File: src/rtl/clock_divider_pkg.sv
// Shared types and constants for the programmable clock divider run controller.
package clock_divider_pkg;

    typedef enum logic [1:0] {
        IDLE  = 2'd0,
        ARMED = 2'd1,
        RUN   = 2'd2
    } div_state_t;

    localparam int MIN_DIVISOR = 2;

    function automatic int CeilLog2(input int value);
        int result;
        result = 0;
        while ((1 << result) < value) begin
            result++;
        end
        return result;
    endfunction

endpackage

File: src/rtl/divider_counter.sv
// Period counter for the clock divider: counts 0..D-1 while enabled and flags the D-1 cycle as tick.
module divider_counter #(
    parameter int NBITS_DIV = 26
) (
    input  logic                 clk_FPGA,
    input  logic                 reset,
    input  logic                 i_clear,
    input  logic                 i_enable,
    input  logic [NBITS_DIV-1:0] i_divisor,
    output logic                 o_tick
);

    logic [NBITS_DIV-1:0] r_count;
    logic                 w_atEnd;

    assign w_atEnd = (r_count == (i_divisor - NBITS_DIV'(1)));
    assign o_tick  = i_enable && w_atEnd;

    always_ff @(posedge clk_FPGA) begin
        if (reset || i_clear) begin
            r_count <= '0;
        end else if (i_enable) begin
            r_count <= w_atEnd ? '0 : r_count + NBITS_DIV'(1);
        end
    end

endmodule

File: src/rtl/clock_divider_ctrl.sv
// Run controller for the programmable clock divider (config handshake, start/stop/burst FSM).
// Define CLOCK_DIVIDER_CTRL_CLKOUT_EN to build the 50% clock_signal toggle flop; otherwise it is tied to 0.
module clock_divider_ctrl
    import clock_divider_pkg::*;
#(
    parameter int REFERENCE_CLOCK = 50_000_000,
    parameter int FREQUENCY       = 100,
    parameter int NBITS_DIV       = 26,
    parameter int NBITS_BURST     = 16
) (
    input  logic                   clk_FPGA,
    input  logic                   reset,
    input  logic                   cfg_valid,
    output logic                   cfg_ready,
    input  logic [NBITS_DIV-1:0]   cfg_divisor,
    input  logic [NBITS_BURST-1:0] cfg_burst,
    input  logic                   start,
    input  logic                   stop,
    output logic                   tick,
    output logic                   clock_signal,
    output logic                   busy,
    output logic                   done,
    output logic                   err
);

    localparam logic [NBITS_DIV-1:0] ResetDivisor = NBITS_DIV'(REFERENCE_CLOCK / FREQUENCY);

    div_state_t             r_state;
    logic [NBITS_DIV-1:0]   r_divisor;
    logic [NBITS_BURST-1:0] r_burst;
    logic [NBITS_BURST-1:0] r_tickCount;
    logic                   r_err;

    logic w_run;
    logic w_accept;
    logic w_cfgOk;
    logic w_tick;
    logic w_finalTick;
    logic w_leaveRun;

    assign w_run       = (r_state == RUN);
    assign cfg_ready   = !w_run;
    assign w_accept    = cfg_valid && cfg_ready;
    assign w_cfgOk     = (cfg_divisor >= NBITS_DIV'(MIN_DIVISOR));
    assign w_finalTick = w_tick && (r_burst != '0) && (r_tickCount == r_burst - NBITS_BURST'(1));
    assign w_leaveRun  = w_run && (stop || w_finalTick);

    divider_counter #(
        .NBITS_DIV(NBITS_DIV)
    ) u_counter (
        .clk_FPGA (clk_FPGA),
        .reset    (reset),
        .i_clear  (!w_run || stop),
        .i_enable (w_run),
        .i_divisor(r_divisor),
        .o_tick   (w_tick)
    );

    // A config offered together with start in ARMED wins; start must be re-presented afterwards.
    always_ff @(posedge clk_FPGA) begin
        if (reset) begin
            r_state   <= ARMED;
            r_divisor <= ResetDivisor;
            r_burst   <= '0;
            r_err     <= 1'b0;
        end else begin
            case (r_state)
                IDLE, ARMED: begin
                    if (w_accept) begin
                        if (w_cfgOk) begin
                            r_divisor <= cfg_divisor;
                            r_burst   <= cfg_burst;
                            r_err     <= 1'b0;
                            r_state   <= ARMED;
                        end else begin
                            r_err   <= 1'b1;
                            r_state <= IDLE;
                        end
                    end else if ((r_state == ARMED) && start) begin
                        r_state <= RUN;
                    end
                end
                RUN: begin
                    if (w_leaveRun) begin
                        r_state <= ARMED;
                    end
                end
                default: r_state <= ARMED;
            endcase
        end
    end

    always_ff @(posedge clk_FPGA) begin
        if (reset || !w_run || w_leaveRun) begin
            r_tickCount <= '0;
        end else if (w_tick && (r_burst != '0)) begin
            r_tickCount <= r_tickCount + NBITS_BURST'(1);
        end
    end

`ifdef CLOCK_DIVIDER_CTRL_CLKOUT_EN
    logic r_clkOut;

    // Leaving RUN for any reason parks the square wave low, even on a tick cycle.
    always_ff @(posedge clk_FPGA) begin
        if (reset) begin
            r_clkOut <= 1'b0;
        end else if (!w_run || stop || w_finalTick) begin
            r_clkOut <= 1'b0;
        end else if (w_tick) begin
            r_clkOut <= ~r_clkOut;
        end
    end

    assign clock_signal = r_clkOut;
`else
    assign clock_signal = 1'b0;
`endif

    assign tick = w_tick;
    assign busy = w_run;
    assign done = w_finalTick;
    assign err  = r_err;

endmodule

File: config.mk
export PLATFORM = asap7
export DESIGN_NAME = clock_divider_ctrl
export DESIGN_NICKNAME = d
export VERILOG_FILES = /design/src/rtl/clock_divider_pkg.sv /design/src/rtl/divider_counter.sv /design/src/rtl/clock_divider_ctrl.sv
export SDC_FILE = /design/constraint.sdc
export NUM_CORES = 1
export LEC_CHECK = 0
export BUFFER_PORTS_ARGS = -buffer_cell BUFx2_ASAP7_75t_R
export CORE_UTILIZATION = 56
export CORNER = BC
export CTS_BUF_LIST = BUFx8_ASAP7_75t_R
export CTS_CLUSTER_SIZE = 12
export DETAILED_ROUTE_END_ITERATION = 7
export PLACE_DENSITY = 0.8
export SYNTH_ARGS = -nofsm -noshare
export SYNTH_HDL_FRONTEND = slang
export SYNTH_SLANG_ARGS = --single-unit
File: constraint.sdc
# times in ps, capacitances in fF
create_clock -name clk_FPGA -period 290 [get_ports clk_FPGA]
set_input_delay 58 -clock clk_FPGA [delete_from_list [all_inputs] [get_ports clk_FPGA]]
set_output_delay 58 -clock clk_FPGA [all_outputs]
set_load 5 [all_outputs]
==> impl_metrics.tcl, run 1 <==
set metrics [dict create \
    tightest_slew_ps 68.6 \
    port_buffers 51 \
    finClkSkew_ps 2.85 \
    hp-class "input pin to flop" \
    synth_nets 716 \
    first_iter_violations 155 \
    crit_path_top_delay_cell "DFFHQNx1" \
    ys_seq_elements 87 \
    p_sw_uw 318 \
    dp_cells 888 \
    syn_avg_cell_area_um2 0.130 \
    clk_latency_ps 43 \
    violations "negative setup slack" \
    maxCapViolCount 0 \
    fin_crit_sh_pct 120 \
    yosys.area.top_type_share_pct 29.2 \
    grt_pass1_vias 6771 \
    whs_ps 34.4 \
    initial_core_util_pct 57.5 \
    power_density_nw_per_um2 10300 \
    required_ps 232 \
    gp_congestion 0.609 \
    synth_largest_area_cell "DFFHQNx1" \
    synth_area_leaders "DFFHQNx1 29%, XNOR2x2 8.3%, NAND2x1 6.8%" \
    die_area_um2 209 \
    yosysWarningCount 1 \
    fin_tns_setup_ps -1016 \
    leakage_nw 78.1 \
    async_flop_share_pct 0 \
    p_seq_share_pct 43.7 \
    worst-r2r-setup-slack_ps -24 \
    synthDistinctLibCells 39 \
    cp-start-kind "flop" \
    relSlewSlack_pct 78.6 \
    ant_nets 0 \
    finalHoldViolations 0 \
    path_clk_slew_ps 14 \
    path_max_fanout 6 \
    p_sw_share_pct 28.4 \
    via_count 7030 \
    mappedNetlistArea_um2 86.8 \
    dp_hpwl_um 1500 \
    worst-endpoint-arrival_ps 289 \
    synth.yosys.seq_area_share_pct 29.2 \
    p_int_uw 802 \
    placed_area_um2 102 \
    chipWidth_um 14.4 \
    drive_gt1_share_pct 49.6 \
    path_common_cell "AND5x2" \
    track_usage_pct 11.8 \
    fin_ws_ps -57.4 \
    die_h_um 14.4 \
    layout_common_cells "124 x BUFx3, 87 x DFFHQNx1, 66 x NAND2x1, 49 x BUFx2, 48 x OA211x2" \
    fin_nets 881 \
    fin_cells 929 \
    final_common_cell "BUFx3" \
    cts.htree.levels 3 \
    gr-total-overflow 0 \
    path_cells "AND5x2 -> AND5x2 -> XNOR2x2 -> OA211x2 -> OR5x1 -> NOR2x1 -> AND3x4 -> BUFx6f" \
    status "finished with violations" \
    routed_wl_um 2010 \
    max_stage_delay_ps 41 \
    drcViolationCount 0 \
    worst_setup_path_end_kind "primary output" \
    cts-buffers-inserted 9 \
    synthFlopType "DFFHQNx1" \
    fill_cells 688 \
    grt_pass1_wl_um 3190 \
    grt_max_degree 39 \
    vias_per_cell 7.57 \
    syn_to_final_growth_pct 25.3 \
    cts_tree "built" \
    ir_worst_vdd_mv 5.03 \
    row_count 45 \
    cts.path.max_buffers 2 \
    diodes 0 \
    slew_violations 0 \
    p_total_mw 1.12 \
    wl_per_cell_um 2.16 \
    post-place-ws_ps -17.7 \
    cts_hold_buf 0 \
    max_freq_mhz 2880 \
    worst-setup-path-type "flop to primary output" \
    final_area_um2 109 \
    rsz0062_at_grt "yes" \
    combinationalPowerShare_pct 26.1 \
    fin_util_pct 72.0 \
    netlist_instances 669 \
    clockPowerShare_pct 30.2 \
    setup_viol 46 \
    cts-root-buf "BUFx8" \
    ios 53 \
    cts.sinks 87 \
    core_um2 151 \
    min_period_ps 347 \
    first_pass_iters 4 \
]
==> path summary, 6_finish.rpt <==
| kind | startpoint | endpoint | cells past startpoint |
|---|---|---|---|
| min | cfg_burst[6] | r_burst[6] | 2 |
| min reg2reg | u_counter.r_count[17] | u_counter.r_count[17] | 2 |
| max reg2reg | r_divisor[3] | r_tickCount[12] | 13 |
| max | r_burst[4] | done | 8 |
==> cells in the mapped netlist (2+ instances only) <==
cell	instances
AND2x2	32
NAND3x1	14
BUFx2	31
NOR3x1	4
OR4x1	18
AO21x1	26
AO32x1	2
BUFx4f	2
AND3x1	49
INVx1	43
AOI22x1	2
AND5x2	5
AND5x1	15
DFFHQNx1	87
BUFx6f	4
NOR2x1	19
AOI21x1	10
AO22x1	2
XNOR2x2	45
AND4x2	2
NAND2x1	67
OR3x1	20
XOR2x2	25
BUFx3	7
OA21x2	9
OAI21x1	9
AO31x2	3
OR5x1	11
AND4x1	33
OA31x2	2
OA211x2	48
OR2x2	16
==> flip-flops by register name, indices dropped and copies added (netlist names) <==
name,flops
err,1
r_burst,16
r_divisor,26
r_state,2
r_tickCount,16
u_counter.r_count,26
==> logic make-up after synthesis <==
kind of cell,count (synthesis),synth area share [%]
flops,87,29.2
buf+inv,87,6.42
compound gates,116,15.6
xor+xnor,72,13.3
other cells,1,0.0504
simple gates,306,35.4
==> worst max-delay path: cells and delay by family (launching register included) <==
family / cells / cell delay [ps]
AND/OR/NAND/NOR: 5 / 142
flip-flops: 1 / 41
XOR/XNOR: 1 / 26
AO/OA/AOI/OAI: 1 / 21
buffers and inverters: 1 / 14
==> layer usage <==
metal / track usage [%] / vias up / wire [µm]
M1: - / 2718 / -
M2: 24.9 / 3761 / 700
M3: 25.0 / 487 / 1020
M4: 3.96 / 64 / 223
M5: 3.08 / 0 / 63
M6: 0 / 0 / 0
M7: 0 / - / 0
==> layout make-up <==
type / instances / area [µm²] / area share, %
clock inverters: 6 / 0.437 / 0.402
repair buffers: 197 / 17.9 / 16.5
inverters: 43 / 1.90 / 1.74
tie cells: 1 / 0.0437 / 0.0402
well taps: 90 / 2.62 / 2.41
clock buffers: 10 / 1.75 / 1.61
multi-input cells: 495 / 58.7 / 54.0
flip-flops and latches: 87 / 25.4 / 23.3
==> power by group through the flow <==
stage          sequential (mW)  clock (mW)  combinational (mW)
2_1_floorplan            0.507           0               0.195
3_3_place_gp             0.502           0               0.267
3_5_place_dp             0.503           0               0.271
4_1_cts                  0.489       0.338               0.290
5_1_grt                  0.490       0.351               0.302
6_report                 0.489       0.338               0.293
==> repair_timing <==
| action | in CTS | in global routing |
|---|---|---|
| pin swaps | 36 | 25 |
| resized for setup | 45 | 4 |
| setup buffers | 17 | 5 |
| gates cloned | 5 | 0 |
| setup endpoints to repair | 41 | 46 |
Note: power is estimated with default switching activity, not from simulation.
==> run 2, diff against run 1 <==
--- a/config.mk
+++ b/config.mk
@@ -6,12 +6,12 @@
 export NUM_CORES = 1
 export LEC_CHECK = 0
 export BUFFER_PORTS_ARGS = -buffer_cell BUFx2_ASAP7_75t_R
-export CORE_UTILIZATION = 56
+export CORE_UTILIZATION = 58
 export CORNER = BC
 export CTS_BUF_LIST = BUFx8_ASAP7_75t_R
 export CTS_CLUSTER_SIZE = 12
 export DETAILED_ROUTE_END_ITERATION = 7
-export PLACE_DENSITY = 0.8
+export PLACE_DENSITY = 0.79
 export SYNTH_ARGS = -nofsm -noshare
 export SYNTH_HDL_FRONTEND = slang
 export SYNTH_SLANG_ARGS = --single-unit
==> constraint.sdc (replaced) <==
# times in ps, capacitances in fF
create_clock -name clk_FPGA -period 352 [get_ports clk_FPGA]
set_input_delay 70.4 -clock clk_FPGA [delete_from_list [all_inputs] [get_ports clk_FPGA]]
set_output_delay 70.4 -clock clk_FPGA [all_outputs]
set_load 5 [all_outputs]
==> run 2 against run 1 <==
The run still ends with negative setup slack unresolved. Wire length fell by 13%. Sequential cell count is the same. First-iteration DRC count is 1.3% higher.
==> impl_metrics.tcl, run 2 (same netlist as run 1, synthesis figures left out) <==
set metrics [dict create \
    cts-root-buf "BUFx8" \
    wl_m3_um 854 \
    fin_nets 790 \
    ir_worst_vdd_mv 3.74 \
    rsz0062_at_grt "yes" \
    gp_congestion 0.612 \
    worst-r2r-setup-slack_ps 22 \
    worstReg2RegStart "u_counter.r_count[3]" \
    tightest_slew_ps 101 \
    ant_nets 0 \
    status "finished with violations" \
    path_buf_inv 2 \
    diodes 0 \
    path_max_fanout 2 \
    grt_max_degree 52 \
    grt_pass1_vias 5904 \
    top_regs "r_divisor: 26 flops, u_counter.r_count: 26 flops" \
    grt_pass1_wl_um 2790 \
    critical_path.startpoint "r_burst[3]" \
    gr-total-overflow 0 \
    syn_to_final_growth_pct 12.9 \
    drive_gt1_share_pct 43.9 \
    wl_per_cell_um 2.09 \
    first_iter_violations 157 \
    fin_crit_sh_pct 103 \
    setup_viol 1 \
    core_um2 148 \
    dp_cells 805 \
    first_pass_iters 4 \
    ios 53 \
    worst-endpoint-arrival_ps 291 \
    fin_cells 838 \
    layout_common_cells "81 x DFFHQNx1, 67 x NAND2x1, 54 x BUFx3, 49 x BUFx2, 48 x OA211x2" \
    routed.top_layer "M5" \
    drcViolationCount 0 \
    die_area_um2 203 \
    cts-buffers-inserted 9 \
    r2r-end "u_counter.r_count[24]" \
    cts.sinks 87 \
    endpoint "done" \
    port_buffers 51 \
    worst_setup_path_end_kind "primary output" \
    chipWidth_um 14.2 \
    finalHoldViolations 0 \
    worst-setup-path-type "flop to primary output" \
    required_ps 282 \
    reg2reg_depth 8 \
    slew_violations 0 \
    cp-start-kind "flop" \
    vias_per_cell 7.66 \
    hp-class "input pin to flop" \
    dp_hpwl_um 1320 \
    cts.path.max_buffers 2 \
    cts.htree.levels 3 \
    initial_core_util_pct 58.5 \
    die_h_um 14.2 \
    routed_wl_um 1750 \
    post-place-ws_ps 17.6 \
    min_period_ps 362 \
    fin_ws_ps -9.85 \
    power_density_nw_per_um2 9190 \
    maxCapViolCount 0 \
    clk_latency_ps 43 \
    path_clk_slew_ps 15 \
    wl_m2_um 692 \
    wl_m4_um 163 \
    track_usage_pct 10.7 \
    max_stage_delay_ps 43 \
    worst_path_dominant_cell_family "simple AND/OR/NAND/NOR gates" \
    via_count 6416 \
    relSlewSlack_pct 68.5 \
    row_count 45 \
    finClkSkew_ps 3.30 \
    path_cells "BUFx3 -> XNOR2x2 -> OR4x1 -> OA211x2 -> OR5x1 -> OR5x1 -> NOR2x1 -> AND3x1 -> BUFx3" \
    violations "negative setup slack" \
    cts_tree "built" \
    max_freq_mhz 2760 \
    crit_path_top_delay_cell "DFFHQNx1" \
    cts_hold_buf 0 \
    crit_cells 9 \
    hold_start "cfg_burst[0]" \
    leakage_nw 64.9 \
    final_common_cell "DFFHQNx1" \
]
[run 2: how the worst min path moves through the flow]
stage / endpoint / slack, ps / cells past startpoint
floorplan: u_counter.r_count[0] / 46 / 1
global placement: u_counter.r_count[17] / 49 / 2
detailed placement: u_counter.r_count[17] / 50 / 2
CTS: r_burst[8] / 46 / 2
global route: r_burst[0] / 45 / 2
finish: r_burst[0] / 47 / 2
[run 2: layout make-up]
cell class	instances	area (µm²)
multi-input combinational	494	56.6
fill	734	50.3
sequential	87	25.5
timing repair buffer	107	8.88
tap	90	2.62
inverter	43	1.88
clock buffer	10	1.75
clock inverter	6	0.729
tie	1	0.0437
[run 2: report_power, final]
group	internal [mW]	switching, mW
Sequential	0.390	0.0163
Clock	0.139	0.145
Combinational	0.114	0.0952
[run 2: metrics by stage]
| step | power [mW] | TNS [ps] | cell area (µm²) | hold slack [ps] | utilization (%) |
|---|---|---|---|---|---|
| 3_3_place_gp | 0.608 | 0 | 92.9 | 49.5 | 62.7 |
| 4_1_cts | 0.897 | -8.75 | 97.1 | 45.8 | 65.5 |
| 5_1_grt | 0.919 | -17.3 | 97.9 | 45.2 | 66.1 |
| 6_report | 0.900 | -9.85 | 97.9 | 47.3 | 66.1 |
| 2_1_floorplan | 0.577 | 0 | 86.8 | 46.1 | - |
| 3_5_place_dp | 0.611 | 0 | 92.9 | 50.1 | 62.7 |
[run 2: repair_timing]
action | in CTS | in global routing
setup buffers | 11 | 6
gates resized for setup | 14 | 9
pin swaps | 8 | 3
endpoints found under the setup margin | 2 | 2
gates cloned | 0 | 0
[run 2: routing by layer]
layer | vias up | track usage (%)
M1 | 2533 | -
M2 | 3473 | 25.5
M3 | 372 | 21.1
M4 | 38 | 2.66
M5 | 0 | 2.66
M6 | 0 | 0
M7 | - | 0
[run 2: worst reg2reg max path: cells and delay by family, from the launching register on]
family / cells / stage delay, ps
xor gates and xnor gates: 1 / 29
DFF: 1 / 48
and+or+nand+nor: 7 / 244
==> run 3, diff against run 2 <==
--- a/config.mk
+++ b/config.mk
@@ -6,12 +6,12 @@
 export NUM_CORES = 1
 export LEC_CHECK = 0
 export BUFFER_PORTS_ARGS = -buffer_cell BUFx2_ASAP7_75t_R
-export CORE_UTILIZATION = 58
+export CORE_UTILIZATION = 62
 export CORNER = BC
 export CTS_BUF_LIST = BUFx8_ASAP7_75t_R
 export CTS_CLUSTER_SIZE = 12
 export DETAILED_ROUTE_END_ITERATION = 7
-export PLACE_DENSITY = 0.79
+export PLACE_DENSITY = 0.84
 export SYNTH_ARGS = -nofsm -noshare
 export SYNTH_HDL_FRONTEND = slang
 export SYNTH_SLANG_ARGS = --single-unit
==> run 3 against run 2 <==
The run still ends with negative setup slack unresolved. First-iteration DRC count is 13% higher. Die area is 5.6% lower. Clock skew hardly changed. Wire length is 1.5% higher. Combinational power is 2% higher. Utilization is 5.4 points higher. Fmax is 0.37% lower. Count of clock-buffer cells in the layout is 1 higher. Critical endpoint unchanged.
==> impl_metrics.tcl, run 3 (same netlist as run 1, synthesis figures left out) <==
set metrics [dict create \
    finClkSkew_ps 3.28 \
    path_common_cell "AND5x2" \
    slew_violations 0 \
    r2r-end "u_counter.r_count[24]" \
    worst-endpoint-arrival_ps 293 \
    cts_hold_buf 0 \
    hp-class "input pin to flop" \
    worst-r2r-setup-slack_ps 22 \
    fin_util_pct 71.5 \
    gp_congestion 0.617 \
    core_um2 137 \
    top_regs "r_divisor: 26 flops, u_counter.r_count: 26 flops" \
    routed_wl_um 1780 \
    cts_tree "built" \
    clk_latency_ps 43 \
    reg2reg_depth 8 \
    fin_tns_setup_ps -11.2 \
    critical_path.startpoint "r_burst[3]" \
    ir_worst_vdd_mv 3.35 \
    relSlewSlack_pct 72.6 \
    crit_cells 8 \
    cts.path.max_buffers 2 \
    path_buf_inv 1 \
    first_iter_violations 178 \
    maxCapViolCount 0 \
    ant_nets 0 \
    via_count 6511 \
    port_buffers 51 \
    layout_common_cells "80 x DFFHQNx1, 67 x NAND2x1, 57 x BUFx3, 49 x BUFx2, 48 x OA211x2" \
    rsz0062_at_grt "yes" \
    max_freq_mhz 2750 \
    cts-buffers-inserted 9 \
    grt_pass1_vias 6072 \
    required_ps 282 \
    initial_core_util_pct 63.5 \
    die_h_um 13.8 \
    status "finished with violations" \
    worstReg2RegStart "u_counter.r_count[3]" \
    row_count 43 \
    track_usage_pct 11.4 \
    path_max_fanout 6 \
    path_clk_slew_ps 13 \
    cts.htree.levels 3 \
    diodes 0 \
    ios 53 \
    path_cells "AND5x2 -> AND5x2 -> XNOR2x2 -> OA211x2 -> OR5x1 -> NOR2x1 -> AND3x1 -> BUFx3" \
    grt_max_degree 53 \
    wl_m2_um 675 \
    cts-root-buf "BUFx8" \
    finalHoldViolations 0 \
    first_pass_iters 4 \
    vias_per_cell 7.80 \
    dp_hpwl_um 1340 \
    worst-setup-path-type "flop to primary output" \
    fin_nets 793 \
    wl_m4_um 192 \
    post-place-ws_ps 19.0 \
    placed_area_um2 93.2 \
    die_area_um2 191 \
    drcViolationCount 0 \
    chipWidth_um 13.8 \
    setup_viol 1 \
    wl_per_cell_um 2.13 \
    cts.sinks 87 \
    grt_pass1_wl_um 2860 \
    max_stage_delay_ps 41 \
    power_density_nw_per_um2 9160 \
    min_period_ps 363 \
    violations "negative setup slack" \
    syn_to_final_growth_pct 12.6 \
    cp-start-kind "flop" \
    worst_path_dominant_cell_family "simple AND/OR/NAND/NOR gates" \
    tightest_slew_ps 87.8 \
    gr-total-overflow 0 \
    crit_path_top_delay_cell "DFFHQNx1" \
    final_common_cell "DFFHQNx1" \
    endpoint "done" \
    fin_ws_ps -11.2 \
    routed.top_layer "M5" \
    final_area_um2 97.7 \
    wl_m3_um 859 \
    drive_gt1_share_pct 43.9 \
    worst_setup_path_end_kind "primary output" \
    leakage_nw 65.1 \
    fin_crit_sh_pct 103 \
]
run 3: cell count changes in the layout (fill, tap and decap cells not counted):
cell and delta:
DFFHQNx2 +1, BUFx3 +3, DFFHQNx1 -1, INVx3 -1, BUFx8 +1, CKINVDCx5p33 -1, AND3x4 +1, INVx5 -1
AND5x2 -1, AND3x2 -1, AND5x1 +1
run 3: worst register-to-register path, stage delays in order, from the launching register on:
cell	delay, ps
DFFHQNx1	47
OR4x1	39
OR4x1	34
OR3x1	29
OR5x1	47
OR4x1	37
OR5x1	45
XOR2x2	29
AND2x2	14
run 3: metrics by stage:
stage,instances,power (mW),hold slack (ps)
after CTS,827,0.891,46.1
after detailed placement,803,0.613,50.3
final,835,0.895,47.5
after floorplan,669,0.577,46.1
after global placement,803,0.611,49.4
after global routing,835,0.915,45.4
run 3: worst min path at each step:
stage                          startpoint               endpoint  slack [ps]  depth (start not counted)
floorplan            u_counter.r_count[0]   u_counter.r_count[0]          46                          1
global placement    u_counter.r_count[17]  u_counter.r_count[17]          49                          2
detailed placement  u_counter.r_count[17]  u_counter.r_count[17]          50                          2
CTS                        cfg_divisor[0]           r_divisor[0]          46                          2
global route                cfg_burst[12]            r_burst[12]          45                          2
finish                      cfg_burst[14]            r_burst[14]          47                          2
run 3: repair_timing:
action,in CTS,in global routing
setup endpoints to repair,2,2
endpoints found under the hold margin,0,0
setup buffers,10,8
gates resized for setup,15,3
pin swaps,7,1
run 3: per-layer routing:
layer  up-vias  track usage [%]
M7           -                0
M6           0                0
M5           0             3.25
M4          58             3.30
M3         408             22.7
M2        3507             26.3
M1        2538                -
run 3: power by group:
group          internal (mW)  total, mW  switching [mW]
sequential             0.390      0.407          0.0163
combinational          0.116      0.213          0.0963
clock                  0.145      0.276           0.131
run 3: final cells by class:
cell class / count / area [µm²]
multi-input cells: 494 / 56.5
fillers: 686 / 39.0
flip-flops and latches: 87 / 25.5
repair buffers: 110 / 9.14
well taps: 86 / 2.51
clock buffers: 11 / 1.92
inverters: 43 / 1.88
clock inverters: 3 / 0.233
tie cells: 1 / 0.0437
